The PDK used here is IHP SG13G2 with a modified .lib file: the timing, capacitance and power values were changed, while the .lef, .gds and wire RC files are unchanged. All results below are for the modified .lib, and differ from what the original PDK gives.

==> config.mk <==
export PLATFORM = ihp-sg13g2
export DESIGN_NAME = spi_sck_ctrl
export DESIGN_NICKNAME = d
export VERILOG_FILES = /design/src/rtl/spi_pkg.sv /design/src/rtl/spi_tick_cnt.sv /design/src/rtl/spi_sck_ctrl.sv
export SDC_FILE = /design/constraint.sdc
export NUM_CORES = 1
export LEC_CHECK = 0
export BUFFER_PORTS_ARGS = -buffer_cell sg13g2_buf_2
export CAP_MARGIN = 10
export CORE_ASPECT_RATIO = 0.7
export CORE_MARGIN = 20
export CORE_UTILIZATION = 40
export DETAILED_ROUTE_END_ITERATION = 10
export GPL_TIMING_DRIVEN = 0
export LIB_FILES = /design/modified/sg13g2_stdcell_typ_1p20V_25C.lib
export PLACE_DENSITY = 0.55
export SYNTH_ARGS = -nofsm -noshare
export SYNTH_HDL_FRONTEND = slang
export SYNTH_HIERARCHICAL = 1
export SYNTH_SLANG_ARGS = --single-unit
==> constraint.sdc <==
create_clock -name CLK -period 2 [get_ports CLK]
set_input_delay 0 -clock CLK [delete_from_list [all_inputs] [get_ports CLK]]
set_output_delay 0 -clock CLK [all_outputs]
set_load 0.03 [all_outputs]
==> src/rtl/spi_pkg.sv <==
// Shared types and helpers for the SPI clock sequencer: FSM states, default widths
// and the CPHA/edge decode that picks which SCK edges sample and which shift.
package spi_pkg;

  localparam int unsigned DefDivW = 8;
  localparam int unsigned DefLenW = 5;

  typedef enum logic [1:0] {
    StIdle,
    StRun,
    StGuard
  } state_e;

  typedef struct packed {
    logic sample;
    logic shift;
  } strobe_t;

  // With CPHA=0 the first bit is already on the line at accept, so the final trailing edge
  // has nothing left to shift.
  function automatic strobe_t edge_strobe(input logic cpha, input logic leading,
                                          input logic last);
    strobe_t s;
    s.sample = 1'b0;
    s.shift  = 1'b0;
    if (cpha) begin
      s.shift  = leading;
      s.sample = ~leading;
    end else begin
      s.sample = leading;
      s.shift  = ~leading & ~last;
    end
    return s;
  endfunction

endpackage

==> src/rtl/spi_tick_cnt.sv <==
// Loadable down-counter that pulses tick_o while enabled at zero and then reloads itself.
module spi_tick_cnt #(
  parameter int unsigned W = 8
) (
  input  logic         CLK,
  input  logic         RST,
  input  logic         load_i,
  input  logic         en_i,
  input  logic [W-1:0] val_i,
  output logic         tick_o
);

  logic [W-1:0] cnt_q;

  assign tick_o = en_i && (cnt_q == '0);

  always_ff @(posedge CLK) begin
    if (RST) begin
      cnt_q <= '0;
    end else if (load_i || tick_o) begin
      cnt_q <= val_i;
    end else if (en_i) begin
      cnt_q <= cnt_q - 1'b1;
    end
  end

endmodule

==> src/rtl/spi_sck_ctrl.sv <==
// SPI serial-clock sequencer: runs one transfer per accepted START, emitting SCK plus
// SAMPLE/SHIFT strobes aligned to SCK edges and a DONE pulse at the end.
module spi_sck_ctrl
  import spi_pkg::*;
#(
  parameter int unsigned DIV_W = DefDivW,
  parameter int unsigned LEN_W = DefLenW
) (
  input  logic             CLK,
  input  logic             RST,
  input  logic             START,
  input  logic [DIV_W-1:0] DIV,
  input  logic [LEN_W-1:0] NBITS,
  input  logic             CPOL,
  input  logic             CPHA,
  output logic             BUSY,
  output logic             SCK,
  output logic             SAMPLE,
  output logic             SHIFT,
  output logic             DONE
);

  localparam logic [LEN_W:0] EdgeOne = 1;

  state_e           state_q;
  logic [DIV_W-1:0] div_q;
  logic [LEN_W-1:0] nbits_q;
  logic             cpol_q;
  logic             cpha_q;
  // Counts completed edges (0 .. 2N-1); one bit wider than NBITS so 2^LEN_W bits fit.
  logic [LEN_W:0]   edge_q;

  logic             accept;
  logic             tick;
  logic             last_edge;
  strobe_t          strb;

  assign accept    = (state_q == StIdle) && START;
  assign last_edge = (edge_q == {nbits_q, 1'b1});
  assign strb      = edge_strobe(cpha_q, ~edge_q[0], last_edge);

  spi_tick_cnt #(
    .W (DIV_W)
  ) u_tick_cnt (
    .CLK    (CLK),
    .RST    (RST),
    .load_i (accept),
    .en_i   (state_q != StIdle),
    .val_i  (accept ? DIV : div_q),
    .tick_o (tick)
  );

  always_ff @(posedge CLK) begin
    if (RST) begin
      state_q <= StIdle;
      BUSY    <= 1'b0;
      SCK     <= 1'b0;
      SAMPLE  <= 1'b0;
      SHIFT   <= 1'b0;
      DONE    <= 1'b0;
      edge_q  <= '0;
      div_q   <= '0;
      nbits_q <= '0;
      cpol_q  <= 1'b0;
      cpha_q  <= 1'b0;
    end else begin
      SAMPLE <= 1'b0;
      SHIFT  <= 1'b0;
      DONE   <= 1'b0;
      unique case (state_q)
        StIdle: begin
          SCK <= CPOL;
          if (START) begin
            div_q   <= DIV;
            nbits_q <= NBITS;
            cpol_q  <= CPOL;
            cpha_q  <= CPHA;
            edge_q  <= '0;
            BUSY    <= 1'b1;
            state_q <= StRun;
          end
        end
        StRun: begin
          if (tick) begin
            SCK    <= ~SCK;
            SAMPLE <= strb.sample;
            SHIFT  <= strb.shift;
            if (last_edge) begin
              edge_q  <= '0;
              state_q <= StGuard;
            end else begin
              edge_q <= edge_q + EdgeOne;
            end
          end
        end
        StGuard: begin
          if (tick) begin
            BUSY    <= 1'b0;
            DONE    <= 1'b1;
            state_q <= StIdle;
          end
        end
        default: begin
          BUSY    <= 1'b0;
          state_q <= StIdle;
        end
      endcase
    end
  end

endmodule

==> ihp-sg13g2_excerpts/config.mk <==
# From ihp-sg13g2/config.mk (excerpt)
# A value set with ?= is a default, which the design's own settings replace.
export DONT_USE_CELLS += \
sg13g2_lgcp_1 \
sg13g2_sighold \
sg13g2_slgcp_1 \
sg13g2_dfrbp_2
export IO_PLACER_V ?= Metal2
export IO_PLACER_H ?= Metal3
export MIN_ROUTING_LAYER    ?= Metal2
export MAX_ROUTING_LAYER    ?= Metal5
==> ihp-sg13g2_excerpts/tech.lef <==
# From ihp-sg13g2/lef/sg13g2_tech.lef (excerpt)
LAYER Metal2
  TYPE ROUTING ;
  DIRECTION VERTICAL ;
  PITCH 0.48 ;
  WIDTH 0.20 ;
END Metal2
LAYER Metal3
  TYPE ROUTING ;
  DIRECTION HORIZONTAL ;
  PITCH 0.42 ;
  WIDTH 0.20 ;
END Metal3
LAYER Metal4
  TYPE ROUTING ;
  DIRECTION VERTICAL ;
  PITCH 0.48 ;
  WIDTH 0.20 ;
END Metal4
LAYER Metal5
  TYPE ROUTING ;
  DIRECTION HORIZONTAL ;
  PITCH 0.42 ;
  WIDTH 0.20 ;
END Metal5
# From ihp-sg13g2/lef/sg13g2_stdcell.lef (excerpt)
SITE CoreSite
  CLASS CORE ;
  SIZE 0.48 BY 3.78 ;
END CoreSite
==> ihp-sg13g2_excerpts/setRC.tcl <==
# From ihp-sg13g2/setRC.tcl (excerpt)
# Resistance in kohm and capacitance in pF, per um of wire. Final timing uses extracted values instead.
set_layer_rc -layer Metal2 -resistance 2.53519E-03 -capacitance 1.69121E-04
set_layer_rc -layer Metal3 -resistance 1.54329E-03 -capacitance 1.82832E-04
set_layer_rc -layer Metal4 -resistance 6.31424E-04 -capacitance 1.66454E-04
set_layer_rc -layer Metal5 -resistance 6.84051E-04 -capacitance 8.57431E-05
set_wire_rc -signal -resistance 2.07259E-03 -capacitance 1.73072E-04
set_wire_rc -clock -resistance 2.48603E-03 -capacitance 1.44812E-04
==> ihp-sg13g2_excerpts/modified/cells.lib <==
/* modified .lib (not the original values) */
/* Excerpt of the modified library that the flow read. It holds, for a selection of cell families,
   the type with the most instances after synthesis of run 1. It also covers part of the worst setup
   path after synthesis of run 1. Delay tables are given for some arcs of that path, cut to the rows
   and columns near its slews and loads. Further tables are examples, with their first few index
   points only. Other cells, attributes and tables are omitted. */
/* /design/modified/sg13g2_stdcell_typ_1p20V_25C.lib (modified) */
library (sg13g2_stdcell_typ_1p20V_25C) {
  delay_model : table_lookup;
  capacitive_load_unit (1,pf);
  leakage_power_unit : "1pW";
  time_unit : "1ns";
  voltage_unit : "1V";
  input_threshold_pct_fall : 50;
  input_threshold_pct_rise : 50;
  nom_voltage : 1.2;
  output_threshold_pct_fall : 50;
  output_threshold_pct_rise : 50;
  slew_lower_threshold_pct_fall : 20;
  slew_lower_threshold_pct_rise : 20;
  slew_upper_threshold_pct_fall : 80;
  slew_upper_threshold_pct_rise : 80;
  power_lut_template (POWER_7x7ds1) {
    variable_1 : input_transition_time;
    variable_2 : total_output_net_capacitance;
  }
  lu_table_template (TIMING_DELAY_7x7ds1) {
    variable_1 : input_net_transition;
    variable_2 : total_output_net_capacitance;
  }
  power_lut_template (passive_POWER_7x1ds1) {
    variable_1 : input_transition_time;
  }
  cell (sg13g2_a21oi_1) {
    area : 9.072;
    cell_leakage_power : 65.2519;
    pin (Y) {
      direction : "output";
      function : "!((A1*A2)+B1)";
      timing () {
        related_pin : "A1";
        timing_sense : negative_unate;
        timing_type : combinational;
        cell_rise (TIMING_DELAY_7x7ds1) {
          index_1 ("0.0186, 0.0966");
          index_2 ("0.001, 0.0234, 0.039");
          values ( \
            "0.032368, 0.123305, 0.185428", \
            "0.050127, 0.145702, 0.208117" \
          );
        }
      }
    }
    pin (A1) {
      direction : "input";
      capacitance : 0.00331531;
      rise_capacitance : 0.00328451;
      fall_capacitance : 0.00334611;
    }
    pin (A2) {
      direction : "input";
      capacitance : 0.00335444;
      rise_capacitance : 0.0034054;
      fall_capacitance : 0.00330348;
    }
    pin (B1) {
      direction : "input";
      capacitance : 0.00316612;
      rise_capacitance : 0.00324368;
      fall_capacitance : 0.00308857;
    }
  }
  cell (sg13g2_and2_1) {
    area : 9.072;
    cell_leakage_power : 94.9509;
    pin (X) {
      direction : "output";
      function : "(A*B)";
      timing () {
        related_pin : "A";
        timing_sense : positive_unate;
        timing_type : combinational;
        cell_rise (TIMING_DELAY_7x7ds1) {
          index_1 ("0.0186, 0.0966, 0.174");
          index_2 ("0.001, 0.0234, 0.039");
          values ( \
            "0.0609937, 0.124275, 0.164482", \
            "0.0906082, 0.154785, 0.194922", \
            "0.110042, 0.174979, 0.215324" \
          );
        }
      }
    }
    pin (A) {
      direction : "input";
      capacitance : 0.00361044;
      rise_capacitance : 0.00361301;
      fall_capacitance : 0.00360785;
    }
    pin (B) {
      direction : "input";
      capacitance : 0.00360129;
      rise_capacitance : 0.00367709;
      fall_capacitance : 0.00352549;
    }
  }
  cell (sg13g2_buf_16) {
    area : 45.36;
    cell_leakage_power : 595.718;
    pin (X) {
      direction : "output";
      function : "A";
      timing () {
        related_pin : "A";
        timing_sense : positive_unate;
        timing_type : combinational;
        cell_rise (TIMING_DELAY_7x7ds1) {
          index_1 ("0.0186, 0.0966, 0.174");
          index_2 ("0.001, 0.3744, 0.624");
          values ( \
            "0.0498129, 0.115648, 0.154863", \
            "0.0833129, 0.150211, 0.189342", \
            "0.105043, 0.173735, 0.212693" \
          );
        }
      }
    }
    pin (A) {
      direction : "input";
      capacitance : 0.0175614;
      rise_capacitance : 0.0178559;
      fall_capacitance : 0.0172669;
    }
  }
  cell (sg13g2_dfrbpq_1) {
    area : 48.9888;
    cell_leakage_power : 224.627;
    pin (Q) {
      direction : "output";
      function : "IQ";
      timing () {
        related_pin : "CLK";
        timing_sense : non_unate;
        timing_type : rising_edge;
        cell_rise (TIMING_DELAY_7x7ds1) {
          index_1 ("0.0186, 0.0966, 0.174");
          index_2 ("0.001, 0.0234");
          values ( \
            "0.186011, 0.263652", \
            "0.230721, 0.309045", \
            "0.261267, 0.339448" \
          );
        }
      }
    }
    pin (CLK) {
      direction : "input";
      capacitance : 0.00418222;
      rise_capacitance : 0.00448372;
      fall_capacitance : 0.00383046;
      internal_power () {
        rise_power (passive_POWER_7x1ds1) {
          index_1 ("0.0186, 0.0966");
          values ( \
            "0.013698, 0.013219" \
          );
        }
      }
    }
    pin (D) {
      direction : "input";
      capacitance : 0.00214363;
      rise_capacitance : 0.00212839;
      fall_capacitance : 0.00215888;
    }
    pin (RESET_B) {
      direction : "input";
      capacitance : 0.00768086;
      rise_capacitance : 0.00769585;
      fall_capacitance : 0.00766835;
    }
    ff (IQ,IQN) {
      clear : "RESET_B'";
      clocked_on : "CLK";
      next_state : "D";
    }
  }
  cell (sg13g2_inv_1) {
    area : 5.4432;
    cell_leakage_power : 37.1719;
    pin (Y) {
      direction : "output";
      function : "!(A)";
      timing () {
        related_pin : "A";
        timing_sense : negative_unate;
        timing_type : combinational;
        cell_rise (TIMING_DELAY_7x7ds1) {
          index_1 ("0.0186, 0.0966, 0.174");
          index_2 ("0.001, 0.0234, 0.039");
          values ( \
            "0.0240607, 0.0993294, 0.14992", \
            "0.0466051, 0.149033, 0.20164", \
            "0.0578674, 0.188405, 0.247147" \
          );
        }
      }
    }
    pin (A) {
      direction : "input";
      capacitance : 0.00349829;
      rise_capacitance : 0.00356142;
      fall_capacitance : 0.00343517;
    }
  }
  cell (sg13g2_mux2_1) {
    area : 18.144;
    pin (X) {
      direction : "output";
      function : "(!S*A0)+(S*A1)";
      timing () {
        related_pin : "A1";
        timing_sense : positive_unate;
        timing_type : combinational;
        cell_rise (TIMING_DELAY_7x7ds1) {
          index_1 ("0.3294, 0.6408");
          index_2 ("0.001, 0.0234, 0.039");
          values ( \
            "0.150539, 0.228363, 0.269771", \
            "0.191287, 0.279702, 0.321269" \
          );
        }
      }
    }
    pin (A0) {
      direction : "input";
      capacitance : 0.00375374;
      rise_capacitance : 0.00381106;
      fall_capacitance : 0.00369641;
    }
    pin (A1) {
      direction : "input";
      capacitance : 0.00389422;
      rise_capacitance : 0.00395132;
      fall_capacitance : 0.00383713;
    }
    pin (S) {
      direction : "input";
      capacitance : 0.00681792;
      rise_capacitance : 0.0068804;
      fall_capacitance : 0.00675544;
    }
  }
  cell (sg13g2_mux2_2) {
    area : 19.9584;
    cell_leakage_power : 129.903;
    pin (X) {
      direction : "output";
      function : "(!S*A0)+(S*A1)";
      internal_power () {
        related_pin : "S";
        rise_power (POWER_7x7ds1) {
          index_1 ("0.0186, 0.0966");
          index_2 ("0.001, 0.0468, 0.078");
          values ( \
            "0.0239966, 0.0254382, 0.0255984", \
            "0.0239356, 0.0252753, 0.0254004" \
          );
        }
      }
    }
    pin (A0) {
      direction : "input";
      capacitance : 0.00374231;
      rise_capacitance : 0.00379559;
      fall_capacitance : 0.00368901;
    }
    pin (A1) {
      direction : "input";
      capacitance : 0.00388161;
      rise_capacitance : 0.00393509;
      fall_capacitance : 0.00382814;
    }
    pin (S) {
      direction : "input";
      capacitance : 0.00680694;
      rise_capacitance : 0.00686961;
      fall_capacitance : 0.00674426;
    }
  }
  cell (sg13g2_nand2_1) {
    area : 7.2576;
    cell_leakage_power : 51.9972;
    pin (Y) {
      direction : "output";
      function : "!(A*B)";
      internal_power () {
        related_pin : "B";
        rise_power (POWER_7x7ds1) {
          index_1 ("0.0186, 0.0966, 0.174");
          index_2 ("0.001, 0.0234, 0.039");
          values ( \
            "0.0030115, 0.00323927, 0.00320117", \
            "0.00277598, 0.00302911, 0.00303713", \
            "0.00295559, 0.00293391, 0.0029912" \
          );
        }
      }
    }
    pin (A) {
      direction : "input";
      capacitance : 0.00331882;
      rise_capacitance : 0.00336679;
      fall_capacitance : 0.00327085;
    }
    pin (B) {
      direction : "input";
      capacitance : 0.00342484;
      rise_capacitance : 0.00356043;
      fall_capacitance : 0.00328923;
    }
  }
  cell (sg13g2_nand4_1) {
    area : 10.8864;
    pin (Y) {
      direction : "output";
      function : "!(A*B*C*D)";
      timing () {
        related_pin : "B";
        timing_sense : negative_unate;
        timing_type : combinational;
        cell_fall (TIMING_DELAY_7x7ds1) {
          index_1 ("0.0186, 0.0966, 0.174");
          index_2 ("0.001, 0.0234");
          values ( \
            "0.0619642, 0.216802", \
            "0.0844809, 0.244666", \
            "0.100516, 0.271088" \
          );
        }
      }
    }
    pin (A) {
      direction : "input";
      capacitance : 0.00330168;
      rise_capacitance : 0.00333784;
      fall_capacitance : 0.00326552;
    }
    pin (B) {
      direction : "input";
      capacitance : 0.00346189;
      rise_capacitance : 0.00357303;
      fall_capacitance : 0.00335074;
    }
    pin (C) {
      direction : "input";
      capacitance : 0.00348343;
      rise_capacitance : 0.00360918;
      fall_capacitance : 0.00335768;
    }
    pin (D) {
      direction : "input";
      capacitance : 0.00344924;
      rise_capacitance : 0.00358946;
      fall_capacitance : 0.00330903;
    }
  }
  cell (sg13g2_nor2_1) {
    area : 7.2576;
    pin (Y) {
      direction : "output";
      function : "!(A+B)";
      timing () {
        related_pin : "A";
        timing_sense : negative_unate;
        timing_type : combinational;
        cell_fall (TIMING_DELAY_7x7ds1) {
          index_1 ("0.0966, 0.174");
          index_2 ("0.001, 0.0234, 0.039");
          values ( \
            "0.0581235, 0.139269, 0.181279", \
            "0.0751596, 0.179269, 0.228318" \
          );
        }
      }
    }
    pin (A) {
      direction : "input";
      capacitance : 0.00370963;
      rise_capacitance : 0.00367486;
      fall_capacitance : 0.0037444;
    }
    pin (B) {
      direction : "input";
      capacitance : 0.00356125;
      rise_capacitance : 0.00365118;
      fall_capacitance : 0.00347131;
    }
  }
  cell (sg13g2_nor2b_1) {
    area : 9.072;
    cell_leakage_power : 67.7342;
    pin (Y) {
      direction : "output";
      function : "!(A+!B_N)";
    }
    pin (A) {
      direction : "input";
      capacitance : 0.00356665;
      rise_capacitance : 0.0036568;
      fall_capacitance : 0.00347649;
    }
    pin (B_N) {
      direction : "input";
      capacitance : 0.00276443;
      rise_capacitance : 0.00280128;
      fall_capacitance : 0.0027276;
    }
  }
  cell (sg13g2_o21ai_1) {
    area : 9.072;
    cell_leakage_power : 48.1232;
    pin (Y) {
      direction : "output";
      function : "!((A1+A2)*B1)";
      timing () {
        related_pin : "A2";
        timing_sense : negative_unate;
        timing_type : combinational;
        cell_rise (TIMING_DELAY_7x7ds1) {
          index_1 ("0.0186, 0.0966");
          index_2 ("0.001, 0.0234");
          values ( \
            "0.0438629, 0.162273", \
            "0.065923, 0.188994" \
          );
        }
      }
    }
    pin (A1) {
      direction : "input";
      capacitance : 0.00421444;
      rise_capacitance : 0.00433023;
      fall_capacitance : 0.00409865;
    }
    pin (A2) {
      direction : "input";
      capacitance : 0.00417575;
      rise_capacitance : 0.00440942;
      fall_capacitance : 0.00394207;
    }
    pin (B1) {
      direction : "input";
      capacitance : 0.00401204;
      rise_capacitance : 0.00412453;
      fall_capacitance : 0.00389955;
    }
  }
  cell (sg13g2_or3_2) {
    area : 14.5152;
    cell_leakage_power : 129.493;
    pin (X) {
      direction : "output";
      function : "(A+B+C)";
      timing () {
        related_pin : "A";
        timing_sense : positive_unate;
        timing_type : combinational;
        cell_rise (TIMING_DELAY_7x7ds1) {
          index_1 ("0.0186, 0.0966, 0.174");
          index_2 ("0.001, 0.0468");
          values ( \
            "0.0632984, 0.125907", \
            "0.100508, 0.163718", \
            "0.127168, 0.192101" \
          );
        }
      }
    }
    pin (A) {
      direction : "input";
      capacitance : 0.00328383;
      rise_capacitance : 0.00329435;
      fall_capacitance : 0.00327329;
    }
    pin (B) {
      direction : "input";
      capacitance : 0.00320236;
      rise_capacitance : 0.00324654;
      fall_capacitance : 0.00315817;
    }
    pin (C) {
      direction : "input";
      capacitance : 0.00304382;
      rise_capacitance : 0.00316865;
      fall_capacitance : 0.00291899;
    }
  }
  cell (sg13g2_tiehi) {
    area : 7.2576;
    cell_leakage_power : 44.1302;
    pin (L_HI) {
      direction : "output";
      function : "1";
    }
  }
  cell (sg13g2_xnor2_1) {
    area : 14.5152;
    cell_leakage_power : 97.3835;
    pin (Y) {
      direction : "output";
      function : "!(A^B)";
      timing () {
        related_pin : "A";
        timing_sense : non_unate;
        timing_type : combinational;
        cell_rise (TIMING_DELAY_7x7ds1) {
          index_1 ("0.0186, 0.0966");
          index_2 ("0.001, 0.0234");
          values ( \
            "0.0380773, 0.13049", \
            "0.0573565, 0.153008" \
          );
        }
      }
    }
    pin (A) {
      direction : "input";
      capacitance : 0.00663371;
      rise_capacitance : 0.00667288;
      fall_capacitance : 0.00659455;
    }
    pin (B) {
      direction : "input";
      capacitance : 0.00600421;
      rise_capacitance : 0.00602934;
      fall_capacitance : 0.00597907;
    }
  }
}
Results with the modified .lib:
Cells and area after synthesis of run 1, for the excerpt's cell types.
Cells by type: dfrbpq_1 (number 35, area 1714.6 µm²); nand2_1 (number 19, area 137.9 µm²); a21oi_1 (number 14, area 127.0 µm²); o21ai_1 (number 13, area 117.9 µm²); nor2b_1 (number 12, area 108.9 µm²); nor2_1 (number 12, area 87.1 µm²); inv_1 (number 12, area 65.3 µm²); mux2_2 (number 8, area 159.7 µm²); xnor2_1 (number 8, area 116.1 µm²); nand4_1 (number 5, area 54.4 µm²); buf_16 (number 3, area 136.1 µm²); mux2_1 (number 3, area 54.4 µm²); or3_2 (number 3, area 43.5 µm²); and2_1 (number 3, area 27.2 µm²); tiehi (number 2, area 14.5 µm²); types not in the excerpt (19) (number 44, area 542.5 µm²); total (number 196, area 3507.2 µm²).

Cell delays on the worst setup path before layout of run 1. OpenSTA, ideal clock, no wires.

Path type: register to register. Clock arrival at the launching flip-flop: 0.0000 ns.

Arcs: dfrbpq_1 (timing arc CLK->Q, edge in and out rise->rise, input transition 0.0000 ns, load capacitance 0.0179 pF, cell delay 0.2336 ns); buf_16 (timing arc A->X, edge in and out rise->rise, input transition 0.0974 ns, load capacitance 0.0325 pF, cell delay 0.0892 ns); nor2_2 (timing arc A->Y, edge in and out rise->fall, input transition 0.0228 ns, load capacitance 0.0130 pF, cell delay 0.0453 ns); inv_1 (timing arc A->Y, edge in and out fall->rise, input transition 0.0356 ns, load capacitance 0.0172 pF, cell delay 0.0877 ns); nand2b_2 (timing arc B->Y, edge in and out rise->fall, input transition 0.0924 ns, load capacitance 0.0310 pF, cell delay 0.1100 ns); nor4_2 (timing arc B->Y, edge in and out fall->rise, input transition 0.0962 ns, load capacitance 0.0308 pF, cell delay 0.3514 ns); mux2_1 (timing arc A1->X, edge in and out rise->rise, input transition 0.3557 ns, load capacitance 0.0246 pF, cell delay 0.2358 ns); nand4_1 (timing arc B->Y, edge in and out rise->fall, input transition 0.1097 ns, load capacitance 0.0039 pF, cell delay 0.1085 ns); o21ai_1 (timing arc A2->Y, edge in and out fall->rise, input transition 0.0789 ns, load capacitance 0.0183 pF, cell delay 0.1553 ns); nor2_1 (timing arc A->Y, edge in and out rise->fall, input transition 0.1640 ns, load capacitance 0.0022 pF, cell delay 0.0782 ns).

Arrival time: 1.4951 ns. Data required time: 1.8470 ns. Slack: 0.3519 ns.

Results with the modified .lib:
==> run metrics, run 1 <==
status=finished, final reports clean; CTS resizes=0; via/cell ratio=5.25; number of synthesized register bits=35; gpl congestion=0.492; Area growth, synth to finish=23.0%; residual DRC count=0; vias in the first global route=1667; Metal2 Use GR=10.8%; hpwl dp=4.63 mm; fin area=0.00431 sq mm; Rel. slew slack=90.7%; Detailed Route WL=5.95 mm; die area=0.0180 sq mm; TritonCTS clock tree=built; Metal3 WL=2.97 mm; depth of the worst register-to-register path=9; gr ovfl total=0; largest net degree at the start of global routing=9; Die Wd=152 microns; Hold Slack=23.7 ps; post-synthesis average cell area=17.9 sq um; Most Crowded Layer GR=Metal2; Initial Utilization=41.7%; Metal4 WL=23 microns; number of buffers created by CTS=9; Port Buffers=22; Worst-Skew Late Latency=200 ps; Synth Flop Type=dfrbpq_1; share of layout cells above drive strength 1=22.5%; RSZ-0062 raised after global routing=no; antenna violations before repair=0; core area=0.00842 sq mm; GRT Metal3 Usage=8.68%; # diodes=0; vias=1471; TNS Setup=0 ps; Ports=23; post-synthesis sequential area ratio=48.9%; max-fanout violation count=0; Synth Cell Area=0.00351 sq mm; Rows=20; Critical Path End=SHIFT; Ys Warns=4; CP endpoint kind=flip-flop; fmax=542 MHz; htree depth=3; Critical Path Source=state_q[0]; final hold viol count=0; CP required=2010 ps; post-route ant nets=0; post-route clock period utilization=92.2%; fin crit period=1840 ps; clock skew=5.15 ps; Metal4 usage=0%; Clock Pin Slew Worst Setup and Hold Paths=40 ps; Die Ht=118 microns; R2R Setup Slk=160 ps; Clock Sink Count=35; DRT iter0 DRCs=76; # Max-Cap Violations=0; RR Startpoint=state_q[0]; CP Data Arrival Time=1850 ps; kind of critical path=flip-flop to flip-flop; DP Area=0.00400 sq mm; synth unique cells=34; Power Density=504 mW/mm^2; first-pass GRT wire length=9.60 mm; CP max FO=8; Startpoint Class=flip-flop; CTS Root Cell=buf_4; Well-Tap Cells=0; Peak VDD IR=4.43 mV; drt pass-1 iters=4; final setup fails=0; r2r endpoint=SHIFT; Hold WC Path Type=input port to flip-flop; CTS Buffer Depth=2; worst slew pin tran=233 ps; Nets=295; wl on Metal2=2.96 mm; WL/cell=21.3 microns; cell count after synthesis=196; Slew Viols, Final=0; Tot GR Track Use=4.81%; Lkg Pwr=196 nW
==> stage by stage <==
stage | util, % | cells | power [mW] | worst slack (ps)
2_1_floorplan | - | 229 | 1.54 | 352
3_3_place_gp | 46.9 | 251 | 1.60 | 27.7
3_5_place_dp | 47.5 | 258 | 1.60 | -183
4_1_cts | 51.1 | 279 | 2.19 | 78.4
5_1_grt | 51.2 | 280 | 2.24 | 21.5
6_report | 51.2 | 280 | 2.18 | 156
==> sequential cells by signal, indices dropped and copies added (netlist names), 2 cells and up <==
register          flops
edge_q                6
u_tick_cnt/cnt_q      8
state_q               2
div_q                 8
nbits_q               5
==> timing repair <==
item | CTS | global route
setup endpoints to repair | 5 | 5
endpoints found under the hold margin | 6 | 0
setup buffers | 1 | 1
hold buffers | 6 | 0
pin swaps | 1 | 1
==> logic make-up after synthesis <==
logic type                Yosys count  share of synthesized area (%)
AOI/OAI and AO/OA                  31                           8.48
buffers and inverters              19                           7.29
DFF                                35                           48.9
and+or+nand+nor                    86                           23.8
muxes                              11                           6.10
xor gates and xnor gates           12                           4.97
other                               2                          0.414
==> where the power goes <==
group	internal (mW)	switching (mW)
clock	0.360	0.214
sequential	1.24	0.0270
combinational	0.194	0.140
total	1.79	0.381
==> area by class of cell <==
cell class	instances	area, sq um
inverters	13	83.5
repair buffers	37	365
plain buffers	6	172
clock buffers	14	203
flip-flops and latches	35	1710
multi-input cells	140	1520
tie cells	35	254
fillers	500	4100
==> cell usage after synthesis, types with 2 or more instances <==
cell	n	area, sq um
dfrbpq_1	35	1710
nand2_1	19	138
a21oi_1	14	127
o21ai_1	13	118
inv_1	12	65.3
nor2_1	12	87.1
nor2b_1	12	109
mux2_2	8	160
xnor2_1	8	116
nand4_1	5	54.4
nor3_1	5	45.4
nor4_1	5	54.4
nand3b_1	4	50.8
xor2_1	4	58.1
and2_1	3	27.2
buf_16	3	136
mux2_1	3	54.4
nand3_1	3	27.2
nor2_2	3	32.7
or3_2	3	43.5
a221oi_1	2	29.0
buf_4	2	29.0
nand2b_1	2	18.1
nor3_2	2	32.7
nor4_2	2	43.5
or2_1	2	18.1
or4_1	2	29.0
tiehi	2	14.5
==> per-layer routing <==
metal	share of wire, %	vias to the layer above
Metal5	0	-
Metal4	0.39	0
Metal3	50	2
Metal2	50	640
Metal1	-	829
==> cell usage in the layout (no fill, tap or decap), types with 6 or more instances in the layout <==
master	count
buf_2	23
dfrbpq_1	35
nand2_1	19
mux2_2	8
o21ai_1	13
buf_4	16
dlygate4sd3_1	6
nor2_1	12
inv_1	12
nor2b_1	12
xnor2_1	8
buf_1	9
tiehi	35
a21oi_1	14
==> worst max-delay path, cell delays in order, from the launching register on <==
cell	delay, ps
dfrbpq_1	260
buf_16	90
buf_1	160
nor2_2	100
inv_1	140
nand2b_2	140
nor4_2	220
buf_1	200
nand3b_1	160
nor4_1	190
==> worst min path at each step <==
stage                     startpoint             endpoint  slack [ps]  cells past startpoint
final                            RST  u_tick_cnt/cnt_q[7]          20                      3
after floorplan                  RST  u_tick_cnt/cnt_q[7]          50                      1
after global routing            CPOL                  SCK          10                      5
after detailed placement    NBITS[4]           nbits_q[4]         160                      3
after global placement      NBITS[3]           nbits_q[3]         160                      3
after CTS                       CPOL                  SCK          10                      5
Note: power is estimated with default switching activity, not from simulation.
==> inputs of run 2 (changes only) <==
Settings changed: SKIP_LAST_GASP set to 1, SYNTH_HIERARCHICAL 1 to unset.
Results with the modified .lib:
==> run 2 against run 1 <==
  * Worst setup slack gained 330 ps
  * Register-to-register slack gained 330 ps
  * Largest power group unchanged
  * Utilization grew 3.7 points
==> run metrics, run 2 <==
TritonCTS clock tree=built; CP endpoint kind=flip-flop; DRT iter0 DRCs=57; R2R Setup Slk=490 ps; WHS Path Cells=2; vias=1664; residual DRC count=0; Worst-Skew Late Latency=210 ps; Power Density=577 mW/mm^2; via/cell ratio=5.42; post-route ant nets=0; worst slew pin tran=404 ps; core area=0.00786 sq mm; area of the multi-input gates=0.00151 sq mm; Metal3 WL=3.27 mm; Synth top area share=50.6%; antenna violations before repair=0; Clock Pin Slew Worst Setup and Hold Paths=50 ps; slowest CP cell=dfrbpq_1; fmax=660 MHz; htree depth=3; max layer used=Metal4; Startpoint Class=flip-flop; largest net degree at the start of global routing=9; Finished Core Util=54.9%; area leader, netlist=dfrbpq_1; vias in the first global route=1771; Slew Viols, Final=0; Die Wd=150 microns; fill count=464; biggest regs=div_q: 8 flops, u_tick_cnt.cnt_q: 8 flops, edge_q: 6 flops; max-fanout violation count=0; FF+latch area=0.00171 sq mm; Min-Delay Endpoint=SAMPLE; WL/cell=21.2 microns; Initial Utilization=43.1%; Comb pwr share=22.5%; cell internal pwr=1.96 mW; # Max-Cap Violations=0; Ys Warns=1; TNS Setup=0 ps; post-synthesis average cell area=15.7 sq um; Hold WC Path Type=input port to flip-flop; crit-path cells=buf_2, buf_1, or2_1, nor2_2, buf_1, buf_1, buf_1, nand2_1, a21oi_1; depth of the worst register-to-register path=9; die area=0.0175 sq mm; fin crit period=1510 ps; r2r endpoint=nbits_q[1]; CTS Buffer Depth=2; fin area=0.00432 sq mm; Rel. slew slack=83.9%; drt pass-1 iters=4; Clk pwr share=23.1%; Hold Crit Start=RST; clock skew=6.07 ps; gr ovfl total=0; Port Buffers=20; Area growth, synth to finish=27.5%; synth unique cells=31; Peak VDD IR=5.83 mV; number of synthesized register bits=35; Synth top cells by count=dfrbpq_1 (35), nand2_1 (35), a21oi_1 (33); post-route clock period utilization=75.7%; Tot GR Track Use=5.57%; cell count after synthesis=215; DP Area=0.00389 sq mm; RSZ-0062 raised after global routing=no; CP Data Arrival Time=1580 ps; most used cell, CP=buf_1; Setup Fix Bufs, Post-CTS=0; Flop pwr share=54.3%; share of layout cells above drive strength 1=13.7%; CTS Root Cell=buf_4; Lkg Pwr=166 nW; Nets=322; Metal4 WL=26 microns; Clock Sink Count=35; CTS resizes=0; CP max FO=8; total chip power=2.49 mW; final setup fails=0; RR Startpoint=state_q[0]; hpwl dp=4.95 mm; main area contributors after synthesis=dfrbpq_1 (51%), a21oi_1 (8.8%), nand2_1 (7.5%); post-synthesis sequential area ratio=50.6%; # diodes=0; Synth Cell Area=0.00339 sq mm; number of buffers created by CTS=9; Synth Flop Type=dfrbpq_1; kind of critical path=flip-flop to flip-flop; Hold Slack=41.3 ps; final hold viol count=0; Worst path max stage delay=230 ps; first-pass GRT wire length=10.6 mm; Well-Tap Cells=0; status=finished, final reports clean; P_sw=534 uW; Detailed Route WL=6.52 mm; commonest non-fill, non-tap cells in the layout=dfrbpq_1 (35), tiehi (35), nand2_1 (35); Rows=19; Ports=23; CP required=2070 ps; Die Ht=117 microns; gpl congestion=0.493; Switching Share=21.4%; Hold Buf Count CTS=14; wl on Metal2=3.23 mm
[run 2: area by class of cell]
| class | count | share of cell area, % |
|---|---|---|
| repair buffers | 44 | 11.2 |
| plain buffers | 12 | 2.65 |
| clock buffers | 14 | 4.71 |
| multi-input cells | 160 | 35.0 |
| inverters | 7 | 0.882 |
| tie cells | 35 | 5.88 |
| flip-flops and latches | 35 | 39.7 |
[run 2: power by group through the flow]
stage | clock (mW) | sequential (mW) | combinational (mW)
finish | 0.576 | 1.35 | 0.562
CTS | 0.585 | 1.35 | 0.564
global placement | 0 | 1.37 | 0.516
detailed placement | 0 | 1.37 | 0.539
floorplan | 0 | 1.37 | 0.405
global route | 0.622 | 1.36 | 0.614
[run 2: through the flow]
stage	instances	worst slack [ps]
CTS	307	484
detailed placement	279	511
finish	307	485
global placement	269	647
floorplan	249	866
global route	307	366
[run 2: critical path: cells and delay by family, from the launching register on]
| family | cells | cell delay (ps) |
|---|---|---|
| AOI/OAI and AO/OA | 1 | 50 |
| DFF | 1 | 230 |
| and+or+nand+nor | 3 | 370 |
| buffers and inverters | 5 | 720 |
[run 2: cell families after synthesis]
logic type	share of synthesized area, %
mux	2.25
xor+xnor	2.57
buf+inv	4.50
flops	50.6
simple gates	25.7
other cells	0.214
compound gates	14.1
[run 2: how the worst max path moves through the flow]
stage	startpoint	to	slack, ps	cells past startpoint
after floorplan	u_tick_cnt.cnt_q[5]	edge_q[1]	870	7
after global placement	state_q[1]	edge_q[1]	650	5
after detailed placement	state_q[0]	nbits_q[1]	510	9
after CTS	state_q[0]	nbits_q[1]	480	9
after global routing	state_q[0]	nbits_q[0]	370	9
final	state_q[0]	nbits_q[1]	490	9
[run 2: metal layers]
layer	track usage (%)	vias to the layer above
Metal1	-	920
Metal2	12.9	736
Metal3	9.70	8
Metal4	0	0
Metal5	0	-
